**src/rtl/conv_asd.sv**
```systemverilog
// conv_asd: scans a 16-digit signed-digit word from MSD to LSD and records nonzero digit indices in K.
// Optional CONV_ASD_READBACK_EN: in IDLE, dataOut follows CSD[address] with one cycle of latency.
module conv_asd (
    input  logic       clk,
    input  logic       reset,
    input  logic       start,
    input  logic       weCsd,
    input  logic [3:0] address,
    input  logic [7:0] dataIn,
    output logic [7:0] dataOut,
    output logic [3:0] dataOutK,
    output logic       Zi,
    output logic       Zcsd,
    output logic       Zcnt,
    output logic       done,
    output logic       Load,
    output logic       reCsd,
    output logic       enable,
    output logic       enCnt,
    output logic       loadCnt,
    output logic       reK,
    output logic       weK
);

    typedef enum logic [2:0] {IDLE, INIT, READ, CHECK, NEXT, DONE} state_t;

    state_t      state_q, state_d;
    logic [3:0]  cnt_q, cnt_d;
    logic [4:0]  kptr_q, kptr_d;
    logic [7:0]  data_out_q, data_out_d;
    logic [3:0]  data_out_k_q, data_out_k_d;
    logic [7:0]  csd_q [16];
    logic [7:0]  csd_d [16];
    logic [3:0]  k_q [16];
    logic [3:0]  k_d [16];

    logic done_q, done_d;
    logic load_q, load_d;
    logic re_csd_q, re_csd_d;
    logic enable_q, enable_d;
    logic en_cnt_q, en_cnt_d;
    logic load_cnt_q, load_cnt_d;
    logic re_k_q, re_k_d;
    logic we_k_q, we_k_d;

    always_comb begin
        state_d      = state_q;
        cnt_d        = cnt_q;
        kptr_d       = kptr_q;
        data_out_d   = data_out_q;
        data_out_k_d = data_out_k_q;
        csd_d        = csd_q;
        k_d          = k_q;

        case (state_q)
            IDLE: begin
`ifdef CONV_ASD_READBACK_EN
                data_out_d = csd_q[address];
`endif
                if (start) begin
                    state_d = INIT;
                end
            end
            INIT: begin
                cnt_d   = 4'd15;
                kptr_d  = 5'd0;
                state_d = READ;
            end
            READ: begin
                data_out_d = csd_q[cnt_q];
                state_d    = CHECK;
            end
            CHECK: begin
                if (data_out_q != 8'd0 && kptr_q != 5'd16) begin
                    k_d[kptr_q[3:0]] = cnt_q;
                    kptr_d           = kptr_q + 5'd1;
                end
                state_d = NEXT;
            end
            NEXT: begin
                if (cnt_q == 4'd0) begin
                    state_d = DONE;
                end else begin
                    cnt_d   = cnt_q - 4'd1;
                    state_d = READ;
                end
            end
            DONE: begin
                data_out_k_d = k_q[address];
                if (!start) begin
                    state_d = IDLE;
                end
            end
            default: state_d = IDLE;
        endcase

        // The host may only touch the digit store while no scan is in flight.
        if (weCsd && (state_q == IDLE || state_q == DONE)) begin
            csd_d[address] = dataIn;
        end

        // Strobes are registered from the next state so they line up with the state they describe.
        load_cnt_d = (state_d == INIT);
        re_csd_d   = (state_d == READ);
        load_d     = (state_d == READ);
        enable_d   = (state_d == CHECK);
        we_k_d     = (state_d == CHECK) && (data_out_d != 8'd0);
        en_cnt_d   = (state_d == NEXT) && (cnt_d != 4'd0);
        done_d     = (state_d == DONE);
        re_k_d     = (state_d == DONE);
    end

    always_ff @(posedge clk) begin
        if (reset) begin
            state_q      <= IDLE;
            cnt_q        <= 4'd0;
            kptr_q       <= 5'd0;
            data_out_q   <= 8'd0;
            data_out_k_q <= 4'd0;
            for (int i = 0; i < 16; i++) begin
                csd_q[i] <= 8'd0;
                k_q[i]   <= 4'd0;
            end
            done_q     <= 1'b0;
            load_q     <= 1'b0;
            re_csd_q   <= 1'b0;
            enable_q   <= 1'b0;
            en_cnt_q   <= 1'b0;
            load_cnt_q <= 1'b0;
            re_k_q     <= 1'b0;
            we_k_q     <= 1'b0;
        end else begin
            state_q      <= state_d;
            cnt_q        <= cnt_d;
            kptr_q       <= kptr_d;
            data_out_q   <= data_out_d;
            data_out_k_q <= data_out_k_d;
            csd_q        <= csd_d;
            k_q          <= k_d;
            done_q       <= done_d;
            load_q       <= load_d;
            re_csd_q     <= re_csd_d;
            enable_q     <= enable_d;
            en_cnt_q     <= en_cnt_d;
            load_cnt_q   <= load_cnt_d;
            re_k_q       <= re_k_d;
            we_k_q       <= we_k_d;
        end
    end

    assign dataOut  = data_out_q;
    assign dataOutK = data_out_k_q;
    assign Zi       = (data_out_q == 8'd0);
    assign Zcsd     = (kptr_q == 5'd0);
    assign Zcnt     = (cnt_q == 4'd0);
    assign done     = done_q;
    assign Load     = load_q;
    assign reCsd    = re_csd_q;
    assign enable   = enable_q;
    assign enCnt    = en_cnt_q;
    assign loadCnt  = load_cnt_q;
    assign reK      = re_k_q;
    assign weK      = we_k_q;

endmodule

```
**config.mk**
```make
export PLATFORM = asap7
export DESIGN_NAME = conv_asd
export DESIGN_NICKNAME = d
export VERILOG_FILES = /design/src/rtl/conv_asd.sv
export SDC_FILE = /design/constraint.sdc
export NUM_CORES = 1
export LEC_CHECK = 0
export BUFFER_PORTS_ARGS = -buffer_cell BUFx3_ASAP7_75t_R
export CAP_MARGIN = 20
export CORE_MARGIN = 1.2
export CORE_UTILIZATION = 50
export CORNER = TC
export DETAILED_ROUTE_END_ITERATION = 10
export GPL_TIMING_DRIVEN = 0
export PLACE_DENSITY_LB_ADDON = 0.25
export REMOVE_ABC_BUFFERS = 1
export SLEW_MARGIN = 20
export SYNTH_ARGS = -nofsm -noshare
export SYNTH_HDL_FRONTEND = slang
export SYNTH_SLANG_ARGS = --single-unit
```
**constraint.sdc**
```tcl
# times in ps, capacitances in fF
create_clock -name clk -period 500 [get_ports clk]
set_input_delay 0 -clock clk [delete_from_list [all_inputs] [get_ports clk]]
set_output_delay 0 -clock clk [all_outputs]
set_load 1 [all_outputs]
```
; After elaboration in Yosys (flattened, before gate mapping)
; Index checks and enable logic that the tools add are counted.
; Widths: inputs -> output; s select.
[word_totals]
reg_bits = 222
inputBits = 16
out_inout_bits = 23
elab_cells = 103
[classes]
add_sub_neg = 2
magnitude_cmp = 5
eq_ne = 12
muxes = 21
bitwise = 3
reduce_logical = 17
[op_table]
columns = op, n
row1 = $bwmux 128, 1
row2 = $bwmux 64, 1
row3 = $bmux 8 s4, 1
row4 = $demux 8 s4, 1
row5 = $mux 8, 4
row6 = $pmux 3 s6, 1
row7 = $bmux 4 s4, 1
row8 = $demux 4 s4, 1
row9 = $mux 4, 4
row10 = $reduce_bool 8->1, 2
row11 = $ge 5x5->1 const B, 3
row12 = $not 4->5, 3
row13 = $eq 3x2->1 const B, 4
row14 = $eq 3x3->1 const B, 4
row15 = $lt 5x1->1 const B, 2
row16 = $pmux 5 s2, 1
row17 = $mux 3, 3
row18 = $logic_not 8->1, 1
row19 = $pmux 4 s2, 1
row20 = $eq 3x1->1 const B, 2
row21 = $logic_and 1x1->1, 6
row22 = $add 5x1->5 const B, 1
row23 = $logic_not 5->1, 1
row24 = $mux 5, 1
row25 = other kinds (9), 10

; Logic depth before layout (Yosys ltp)
; Gate-level depths: netlist of the first run.
[depth]
depth_word = 7
depth_mapped = 10
depth_no_buf = 7

; Least setup slack after synthesis of the first run
; No wires, ideal clock.
[synth_path]
path_type = register -> register
startpoint = register cnt_q[2]
endpoint = register we_k_q, in the netlist weK
setup_time_ps = 5.7
t_arrival_ps = 312.1
required_ps = 494.3
setup_slack_ps = 182.2
path_stages_with_launch = 9
n_path_buf = 1
period_less_slack_ps = 317.8
path_cell_list = DFFHQNx1 INVx3 AND2x4 BUFx3 OA211x2 OR4x1 OA211x2 OR4x1 OA21x2
[synth_via]
elab_chain_cells = 7
word_cells_on_any_way = 11
cone_classes = eq/ne: 1 / mux: 6 / bitwise: 1 / reduce/logical: 3
[synth_lines]
columns = item, line
row1 = from (decl), 28  ; logic [3:0] cnt_q, cnt_d;
row2 = from (signal assigned), 134  ; cnt_q <= cnt_d;
row3 = $not 4->5 (implied by the code), 70  ; data_out_d = csd_q[cnt_q];
row4 = $bmux 8 s4, 70
row5 = $mux 8 (implied by the code) (2 in a row), 70
row6 = $mux 8, 55  ; case (state_q)
row7 = $reduce_bool 8->1, 107  ; we_k_d = (state_d == CHECK) && (data_out_d != 8'd0);
row8 = $logic_and 1x1->1 *, 107
row9 = to (signal assigned), 147  ; we_k_q <= we_k_d;
row10 = to (decl), 44  ; logic we_k_q, we_k_d;
; Mark *: on every way between the ends. The rest lies on a longest branch, timed or not. The select of a mux whose other input is x is not followed.
; A chain may end at the register's enable or synchronous reset.

; Worst setup path after layout of the first run
[layout_path]
startpoint = register cnt_q[1]
endpoint = register we_k_q, in the netlist weK
; The elaborated chain is that of the path after synthesis.

==> run summary, run 1 <==
The largest net degree at the start of global routing was 73. The critical path's slowest cell is DFFHQNx1_ASAP7_75t_R. Summed over all layers, the routed wires come to 3225 µm. The number of warnings printed during yosys synthesis is 1, and the final period demand of the worst path is 468.8 ps. Most frequent cell on the critical path: OR4x1_ASAP7_75t_R. By startpoint and endpoint, the worst setup path is classified as reg -> reg. The logs give 42.68 ps for the post-place setup slack and 167.3 µm² for the summed area of non-filler cells in the final layout. In this run the post-CTS setup repair buffer count came out at 0. In this run the standard cell core region covers 311.8 µm². The logs give 4 for the number of iterations in the first detailed-routing pass and 1 for the number of H-tree levels. In this run the static leakage power is 0.1626 µW. The run gives 1,273 as the total placed cells including tap cells.

The tools report the worst vdd rail ir drop as 2.218 mV. For this run, the post-layout net count is 1,236. Number of DRC violations after detailed-routing iteration 0: 289. The run gives 159.5 µm² as the mapped cell area. The count of input and output buffers was 38. The all-layer global routing usage is 0.09266, and the layout-stage area growth over the synthesis result is 4.890%. The x dimension of the die is 20.26 µm, and the core occupancy in the finished layout is 0.5366.

The tools report the headroom to the max-slew limit as 0.2424. For the detailed-placement wirelength estimate, the log shows 1945 µm. The share of the clock period used by the worst path is 0.9375. The remaining antenna violation count came out at 0. Number of remaining DRC errors: 0. The run gives 0 as the count of maximum capacitance violations. The number of sinks driven by the clock tree was 222. Clock latency on the worst-skew pair, taken at its later pin, is 100 ps. The tools report the count of fill cells added during filler insertion as 1,568. After synthesis the netlist holds a flip-flop and latch count of 222. The flow ran to the end, and the final reports show no timing, DRC or antenna violations. Pin placement for this block handled 39 I/O pins.

Measured along the y axis, the die boundary spans 20.26 µm. The number of antenna diodes in the final layout is 0. The run gives 8.681 ps as the largest clock skew in the final design. The root buffer cell chosen for the clock tree is BUFx4_ASAP7_75t_R. TritonCTS created 27 clock buffers.

Setup violations remaining at the end of the flow were counted as 0. The average size of a mapped cell was 0.1305 µm². Setup repair after global routing left no endpoint under its margin.

The die covers 410.5 µm². The run gives 9,579 as the number of global-route vias before repair. Count of pins over their slew limit: 0. Synthesis handed over a netlist of 1,222 instances. Traced cell by cell, the critical path runs through INVx2 -> AND2x2 -> AO33x2 -> OR4x1 -> OA211x2 -> OR4x1 -> OA21x2.

The placement row count came out at 65. Clock-pin slew was measured on the worst setup and hold paths at 16 ps. Final-layout worst hold slack: 6.183 ps. The routability congestion estimate came out at 0.5339. The logs give 157.2 µm² for the area after detailed placement and 1,369 for the final cell count without fillers. For the count of cells resized by post-cts repair, the log shows 0. Category of the worst setup path capture point: a register. The maximum operating frequency came out at 2133 MHz.

Summed over all layers, the global routing overflow is 0. The starting density of the core was 0.5116; the worst path required time was 591 ps. The run gives 0.4059 as the sequential fraction of the synthesis area.

Worst hold path class: in -> reg. The tools report the arrival time reported for the critical path endpoint as 560 ps. The tools report the kind of start point of the critical path as a register. The post-synthesis cell type count was 31; the post-detailed-route wirelength per cell was 2.356 µm. The first global-routing pass estimated 5016 µm of wire.

The share of post-route cells with drive strength above 1 was 0.4076. Across all layers, the routed design uses 11,030 vias. In this design, the stage delay of the slowest critical-path cell is 116 ps. The power per standard cell area was 6958 nW/µm²; the number of buffers between clock root and the deepest sink was 3.

TritonCTS built the clock tree. Setup slack closes at 31.23 ps. Along the worst path, the maximum fanout reaches 24. For the pin with the worst max-slew slack, the measured transition is 242.4 ps.

After detailed routing, the number of vias per cell comes to 8.057. For the count of endpoints failing hold in the final timing report, the log shows 0.
## registers in the layout, summed over array words and instances (netlist names), 3 cells and up
register,count
cnt_q,4
kptr_q,5
csd_q,128
state_q,3
k_q,64
dataOutK,4
dataOut,8
## cell usage after synthesis (all sizes together)
| cell | number | area [µm²] |
|---|---|---|
| AND2 | 27 | 2.420 |
| AND3 | 14 | 1.225 |
| AND4 | 2 | 0.2041 |
| AND5 | 5 | 0.7582 |
| AO21 | 43 | 3.762 |
| AO33 | 8 | 1.166 |
| AOI21 | 6 | 0.6998 |
| AOI211 | 8 | 1.400 |
| BUF | 123 | 11.47 |
| DFFHQN | 222 | 64.74 |
| INV | 103 | 4.636 |
| NAND2 | 281 | 24.70 |
| NOR2 | 9 | 0.7873 |
| OA21 | 7 | 0.7144 |
| OA211 | 286 | 33.36 |
| OA22 | 1 | 0.1458 |
| OR2 | 23 | 2.012 |
| OR3 | 28 | 2.479 |
| OR4 | 22 | 2.245 |
| OR5 | 2 | 0.2333 |
| XNOR2 | 2 | 0.3499 |
## logic make-up (layout without fill, tap and decap cells)
family / count (synthesis) / in the layout / synth area share
XOR/XNOR: 2 / 2 / 0.002194
flip-flops: 222 / 222 / 0.4059
AO/OA/AOI/OAI: 359 / 359 / 0.2586
buffers and inverters: 226 / 243 / 0.1010
AND/OR/NAND/NOR: 413 / 413 / 0.2324
## timing repair
item                                   CTS  global route
endpoints found under the hold margin  170             0
setup endpoints to repair                0             0
hold buffers                            48             0
## layer usage
layer | global-route usage | wire (µm)
M7 | 0 | 0
M2 | 0.2274 | 1314
M6 | 0 | 0
M3 | 0.1888 | 1589
M4 | 0.01714 | 248
M5 | 0.01509 | 72
## power by group
part / total (µW) / switching, µW / internal (µW)
registers: 562 / 13.8 / 548
clock network: 424 / 188 / 236
logic: 179 / 95.9 / 82.5
total: 1160 / 297 / 867
## critical path: cells and delay by family, from the launching register on
kind                   cells  cell delay, ps
AO/OA/AOI/OAI              3             114
buffers and inverters      1              83
flip-flops                 1             116
AND/OR/NAND/NOR            3             137
## per-stage QoR
stage / setup TNS (ps) / power (µW)
after floorplan: -2319 / 706.4
after global placement: -38986 / 756.1
after detailed placement: 0 / 751.3
after CTS: 0 / 1167
after global routing: 0 / 1192
final: 0 / 1164
## cell usage in the layout (no fill, tap or decap), drive strengths merged
| master | count |
|---|---|
| OA211 | 286 |
| NAND2 | 281 |
| DFFHQN | 222 |
| BUF | 139 |
| INV | 104 |
| AO21 | 43 |
| OR3 | 28 |
| AND2 | 27 |
| OR2 | 23 |
| OR4 | 22 |
| AND3 | 14 |
| NOR2 | 9 |
| AO33 | 8 |
| AOI211 | 8 |
| OA21 | 7 |
| AOI21 | 6 |
| AND5 | 5 |
| AND4 | 2 |
| XNOR2 | 2 |
| OR5 | 2 |
| OA22 | 1 |
## cell type report
cell class                      instances  area [µm²]  share of cell area
Clock inverter                          1     0.07290           0.0004357
Tap cell                              130       3.791             0.02266
Clock buffer                           47       6.532             0.03904
Inverter                              103       4.680             0.02797
Multi-Input combinational cell        774       78.66              0.4702
Timing Repair Buffer                   92       8.806             0.05264
Sequential cell                       222       64.76              0.3871
## worst paths after layout
path              depth (start not counted)  startpoint     endpoint  slack [ps]
setup reg to reg                          7    cnt_q[1]          weK          31
hold reg to reg                           2     k_q[13]      k_q[13]          76
hold / removal                            5  address[3]  dataOutK[1]           6
setup / recovery                          7    cnt_q[1]          weK          31
Note: power is estimated with default switching activity, not from simulation.
==> inputs of run 2 (changes only) <==
--- a/config.mk
+++ b/config.mk
@@ -7,14 +7,13 @@
 export LEC_CHECK = 0
 export BUFFER_PORTS_ARGS = -buffer_cell BUFx3_ASAP7_75t_R
 export CAP_MARGIN = 20
-export CORE_MARGIN = 1.2
 export CORE_UTILIZATION = 50
 export CORNER = TC
 export DETAILED_ROUTE_END_ITERATION = 10
 export GPL_TIMING_DRIVEN = 0
 export PLACE_DENSITY_LB_ADDON = 0.25
 export REMOVE_ABC_BUFFERS = 1
-export SLEW_MARGIN = 20
+export SLEW_MARGIN = 15
 export SYNTH_ARGS = -nofsm -noshare
 export SYNTH_HDL_FRONTEND = slang
 export SYNTH_SLANG_ARGS = --single-unit
==> run 2 against run 1 <==
  * Via count is 0.88% lower
  * Combinational power hardly changed
  * Cell area is the same
  * Power is 0.22% lower
  * Hold slack better by 0.96 ps
  * Sequential power about the same
  * Non-clock buffer count down 2
  * Core utilization fell by 0.16 points
  * Highest routed layer unchanged
==> run summary, run 2 (synthesized netlist as in run 1, its figures left out) <==
The flow ran to the end, and the final reports show no timing, DRC or antenna violations. The logs give 0 for the number of setup violations in the final report and 27 for the total clock buffers created by CTS. The tools report the die area as 394.4 µm². In this run the worst hold path is classified as in -> reg.

Relative to the synthesized area, the layout overhead comes to 4.890%. Measured along the y axis, the die boundary spans 19.86 µm. Register with the highest flop count: csd_q. The count of endpoints failing hold in the final timing report was 0; the flip-flop count of the largest register, all copies and words added was 128. For the total placed cells including tap cells, the log shows 1,273. In the final routing, the length of wire on M2 measures 1292 µm. TritonCTS built the clock tree.

After detailed placement, the total cell area comes to 157.1 µm². Across all layers, the routed design uses 10,933 vias. The number of sinks driven by the clock tree is 222, and the post-detailed-route wirelength per cell is 2.353 µm.

The clock passes through at most 3 buffers. The via-per-instance ratio is 7.998. The tools report the core area as 312.7 µm².

Data arrives at the worst endpoint at 572 ps. In this run, the number of DRC markers left after iteration 0 of detailed routing was 421. The worst vdd rail ir drop is 1.948 mV, and the total number of nets in the final design is 1,234.

Static timing analysis puts the maximum clock frequency at 2080 MHz. Of all nets on the critical path, the largest fanout is 60. The all-layer global routing usage came out at 0.09662.

The starting density of the core was 0.5100. In the post-route analysis, the smallest setup slack over all paths is 19.33 ps. Global routing finished with a remaining overflow of 0. In this run the static leakage power is 0.1624 µW. The cell sitting at the root of the clock tree is a BUFx4_ASAP7_75t_R. In the layout the commonest cells are OA211x2_ASAP7_75t_R, NAND2x1_ASAP7_75t_R, DFFHQNx1_ASAP7_75t_R.

The first global-routing pass estimated 4927 µm of wire. Summed over all nets, wire length on M4 after detailed routing comes to 277 µm. The tools report the largest clock skew in the final design as 8.779 ps. The tools report the count of pins over their slew limit as 0. The class of the most critical setup path is reg -> reg. The detail route stage leaves a number of antenna-violating nets equal to 0. The initialized floorplan defines 65 standard-cell rows. The share of the clock period used by the worst path was 0.9613. Power spread over the standard cell area amounts to 6943 nW/µm².

Number of global-route vias before repair: 9,565. The tool flagged a number of max-cap violations equal to 0. The tools report the post-place setup slack as 7.452 ps.

The share of post-route cells with drive strength above 1 is 0.4066, and the final cell count without fillers is 1,367. Input and output buffers added on the ports amount to 38. The core occupancy in the finished layout is 0.5350, and the number of top-level pins is 39. In this run the horizontal extent of the chip is 19.86 µm. The run gives 1 as the number of H-tree levels.

The routability congestion estimate was 0.5389; the number of iterations in the first detailed-routing pass was 4. The category of the worst setup path capture point was a register. The clock transition time at the flip-flop clock pins of the worst setup and hold paths is 15 ps. After detailed routing, the total wire length is 3216 µm. Setup repair after global routing left no endpoint under its margin.

The detailed-placement wirelength estimate was 1931 µm; the final period demand of the worst path was 480.7 ps. Setup total negative slack on the finished layout was measured at 0 ps. The later-pin clock latency in the skew report is 100 ps.

The wire length on M3 was 1586 µm. After routing the design area is 167.3 µm². The headroom to the max-slew limit is 0.2609. Most common cell after layout, fill and taps aside: OA211x2_ASAP7_75t_R. The pin slew with the least headroom to its limit works out to 236.5 ps.

In the routed design, unresolved DRC markers number 0. Entering global routing, the biggest net connects 73 pins. The kind of start point of the critical path was a register. At the worst endpoint, the required time is 592 ps.

The count of inserted antenna diode cells is 0.
==> run 2: cell count changes in the layout (fill, tap and decap cells not counted), sizes merged <==
cell,previous run,this run
INV,104,103
BUF,139,137
CKINVDC,0,1
==> run 2: layer usage <==
layer  GRT usage  up-vias  part of all wire
M6             0        0                 0
M1             -     4234                 -
M4       0.01912       59             0.086
M7             0        -                 0
M2        0.2376     6097              0.40
M3        0.1980      543              0.49
M5       0.01317        0             0.018
==> run 2: worst max-delay path, cell delays in order, from the launching register on <==
cell and delay [ps]:
DFFHQNx3_ASAP7_75t_R 77, BUFx16f_ASAP7_75t_R 32, BUFx16f_ASAP7_75t_R 33, BUFx16f_ASAP7_75t_R 30, CKINVDCx8_ASAP7_75t_R 28, OA211x2_ASAP7_75t_R 50, AOI211x1_ASAP7_75t_R 14, OR4x1_ASAP7_75t_R 47
OA211x2_ASAP7_75t_R 40, OR4x1_ASAP7_75t_R 38, OA21x2_ASAP7_75t_R 25
==> run 2: layout make-up <==
cell class	count	area [µm²]
Tap cell	130	3.791
Sequential cell	222	64.76
Multi-Input combinational cell	774	78.66
Inverter	103	4.913
Clock inverter	1	0.07290
Timing Repair Buffer	90	8.617
Clock buffer	47	6.488
Fill cell	1592	145.4
==> run 2: worst paths after layout <==
check	to	slack [ps]	from	cells after the start
worst min-delay path	dataOutK[0]	7	address[3]	5
worst max register to register	weK	19	cnt_q[0]	10
worst max-delay path	weK	19	cnt_q[0]	10
worst min register to register	k_q[12]	76	k_q[12]	2
==> run 2: what timing repair did <==
item	4_1_cts	5_1_grt
setup endpoints to repair	0	1
hold buffers	45	0
setup buffers	0	1
gates resized for setup	0	5
hold endpoints to repair	161	0
==> run 2: power breakdown <==
part | switching [µW] | internal, µW | total, µW
clock | 187 | 233 | 420
combinational | 98.2 | 83.0 | 181
sequential | 11.9 | 548 | 560
total | 297 | 864 | 1160
==> run 2: per-stage QoR <==
stage | power (µW) | hold WS (ps)
final | 1162 | 7.140
after floorplan | 706.4 | -5.291
after detailed placement | 751.2 | 28.78
after global routing | 1190 | 2.578
after CTS | 1163 | 3.637
after global placement | 756.0 | 25.95
==> inputs of run 3 (changes only) <==
--- a/config.mk
+++ b/config.mk
@@ -7,11 +7,12 @@
 export LEC_CHECK = 0
 export BUFFER_PORTS_ARGS = -buffer_cell BUFx3_ASAP7_75t_R
 export CAP_MARGIN = 20
+export CORE_MARGIN = 1.5
 export CORE_UTILIZATION = 50
 export CORNER = TC
 export DETAILED_ROUTE_END_ITERATION = 10
 export GPL_TIMING_DRIVEN = 0
-export PLACE_DENSITY_LB_ADDON = 0.25
+export PLACE_DENSITY_LB_ADDON = 0.3
 export REMOVE_ABC_BUFFERS = 1
 export SLEW_MARGIN = 15
 export SYNTH_ARGS = -nofsm -noshare
==> constraint.sdc (replaced) <==
# times in ps, capacitances in fF
create_clock -name clk -period 504 [get_ports clk]
set_input_delay 0 -clock clk [delete_from_list [all_inputs] [get_ports clk]]
set_output_delay 0 -clock clk [all_outputs]
set_load 1 [all_outputs]
==> run 3 against run 2 <==
  * Hold slack worse by 2.8 ps
  * Clock-buffer cell count down 6
  * Sequential share of layout area increased by 0.35 points
  * Die area up 10%
  * Power decreased by 3.6%
  * Cell count down 0.59%
  * Setup slack gained 3.2 ps
  * Core utilization decreased by 0.48 points
  * Critical path depth decreased by 2
==> run summary, run 3 (synthesized netlist as in run 1, its figures left out) <==
The flow ran to the end, and the final reports show no timing, DRC or antenna violations. From bottom edge to top edge, the die measures 20.86 µm. The via-per-instance ratio was 8.071; the all-layer global routing usage was 0.08559. The worst register-to-register path begins at cnt_q[0]. Global routing finished with a remaining overflow of 0.

The top cell types in the final layout, fill and taps aside, are OA211x2_ASAP7_75t_R, NAND2x1_ASAP7_75t_R, DFFHQNx1_ASAP7_75t_R. Data arrives at the worst endpoint at 575 ps. For the die area, the log shows 435.1 µm². The run gives 0 as the count of endpoints failing hold in the final timing report. The tools report the kind of start point of the critical path as a register. The tree built by TritonCTS fans out to 222 sinks. The clock transition time at the flip-flop clock pins of the worst setup and hold paths works out to 16 ps. After floorplanning, the core was divided into 65 placement rows.

In this run the worst path has a maximum fanout of 60. For the finished layout, the period the worst path requires is 481.4 ps. In the final design database the tool counted 1,232 nets. Summing all placed instances gives a cell area of 156.6 µm². The later pin in the worst-skew pair is clocked with a latency of 103 ps. Counting along the longest clock path gives a buffer depth of 3. Wire segments on M4 add up to 287 µm in the final route. The tools report the number of global-route vias before repair as 9,492. For the first-pass GRT wire length, the log shows 4935 µm.

Summing over every cut layer, the via total after detailed routing is 10,969. STA puts the critical path data required time at 598 ps. The class of the most critical setup path was reg -> reg. Critical path's slowest cell: DFFHQNx3_ASAP7_75t_R.

For the pin with the worst max-slew slack, the measured transition is 222.1 ps. In the final routing, the length of wire on M2 measures 1296 µm. The share of post-route cells with drive strength above 1 works out to 0.4028.

The wire length on M3 came out at 1544 µm. The root buffer cell chosen for the clock tree is BUFx4_ASAP7_75t_R. Once detailed placement completed, the half-perimeter wirelength came to 1905 µm. The path with the worst hold slack has its endpoint at dataOutK[2].

Static timing analysis puts the maximum clock frequency at 2077 MHz. In this run the standard cell core region covers 312.7 µm². Buffers inserted during clock tree synthesis total 27.

The tools report the number of remaining DRC errors as 0. For the worst vdd rail ir drop, the log shows 2.470 mV. Setup repair after global routing left no endpoint under its margin. The layout-stage area growth over the synthesis result works out to 3.940%. Power spread over the standard cell area amounts to 6753 nW/µm².

The number of iterations in the first detailed-routing pass was 4. Setup slack on the worst reg-to-reg path comes out at 23 ps. 39 I/O pins were placed. Headroom to the max-slew limit: 0.3058. STA classifies the critical path endpoint as a register. The tightest min-delay check is of the in -> reg type. The quantity of hold-fixing buffers added after cts is 45, and the count of inserted antenna diode cells is 0.

Largest clock skew in the final design: 10.65 ps. The critical path goes through BUFx16f -> INVx4 -> OA211x2 -> AOI211x1 -> OR4x1 -> OA211x2 -> OR4x1 -> OA21x2. TritonCTS built the clock tree. The highest cell delay on the worst timing path is 109 ps, and the total setup buffers inserted after CTS is 0. The standby leakage power was 0.1602 µW. The routability congestion estimate was 0.5381; the remaining antenna violation count was 0. The register with the highest flop count is csd_q.

Summing all non-filler instances in the final layout gives an area of 165.8 µm². Share of the clock period used by the worst path: 0.9552. The flip-flop count of the largest register, all copies and words added works out to 128.

The instance count along the most critical hold path works out to 5. The most common cell after layout, fill and taps aside is OA211x2_ASAP7_75t_R. The count of pins over their slew limit is 0, and the post-detailed-route wirelength per cell is 2.351 µm.

Routed signal wires occupy layers up through M5. The count of cells resized by post-cts repair came out at 0. The count of maximum capacitance violations came out at 0.

The startpoint identified for the worst hold timing path is address[3]. After routing, the total negative slack on setup checks comes to 0 ps. Across all hold checks on the routed design, the worst slack comes to 4.295 ps. The count of input and output buffers was 38; the detailed-route wire length was 3195 µm. The tools report the number of H-tree levels as 1. In this run the critical register-to-register path is captured at weK. In this run, the number of DRC markers left after iteration 0 of detailed routing was 319. The starting density of the core is 0.5100, and the length in cells of the worst reg-to-reg path is 8. The number of setup violations in the final report was 0. Measured along the x axis, the die boundary spans 20.86 µm.

Entering global routing, the biggest net connects 81 pins.
[run 3: per-layer routing]
metal	track usage	up-vias
M7	0	-
M6	0	0
M5	0.01296	0
M4	0.01907	59
M3	0.1731	603
M2	0.2098	6083
M1	-	4224
[run 3: worst max-delay path, delay by kind of cell, from the launching register on]
family / cells / cell delay [ps]
compound gates: 4 / 134
buf+inv: 2 / 107
flops: 1 / 109
simple gates: 2 / 83
[run 3: worst max-delay path by stage]
stage / cells past startpoint / start / slack (ps) / end
5_1_grt: 8 / cnt_q[0] / 20 / weK
2_1_floorplan: 6 / cnt_q[0] / -185 / weK
3_5_place_dp: 8 / cnt_q[0] / 41 / weK
3_3_place_gp: 6 / cnt_q[0] / -362 / weK
6_report: 8 / cnt_q[0] / 23 / weK
4_1_cts: 8 / cnt_q[0] / 38 / weK
[run 3: metrics by stage]
step	std cells	utilization	worst slack, ps	total power (µW)
after floorplan	1099	-	-185.0	700.8
after global placement	1267	0.4961	-361.8	749.9
after detailed placement	1271	0.5008	41.08	742.9
after CTS	1358	0.5299	38.43	1121
after global routing	1359	0.5301	19.97	1148
final	1359	0.5301	22.57	1120
[run 3: final cells by class]
cell class / instances / area [µm²]
fill: 1570 / 147.0
sequential: 222 / 64.76
inverter: 103 / 4.680
clock buffer: 41 / 5.701
timing repair buffer: 88 / 8.077
clock inverter: 1 / 0.1166
tap: 130 / 3.791
multi-input combinational: 774 / 78.66
[run 3: where the power goes]
group	total [µW]	switching, µW	leakage (µW)	internal, µW
Clock	387	182	0.00747	206
Combinational	174	94.2	0.104	79.9
Sequential	558	14.2	0.0488	544
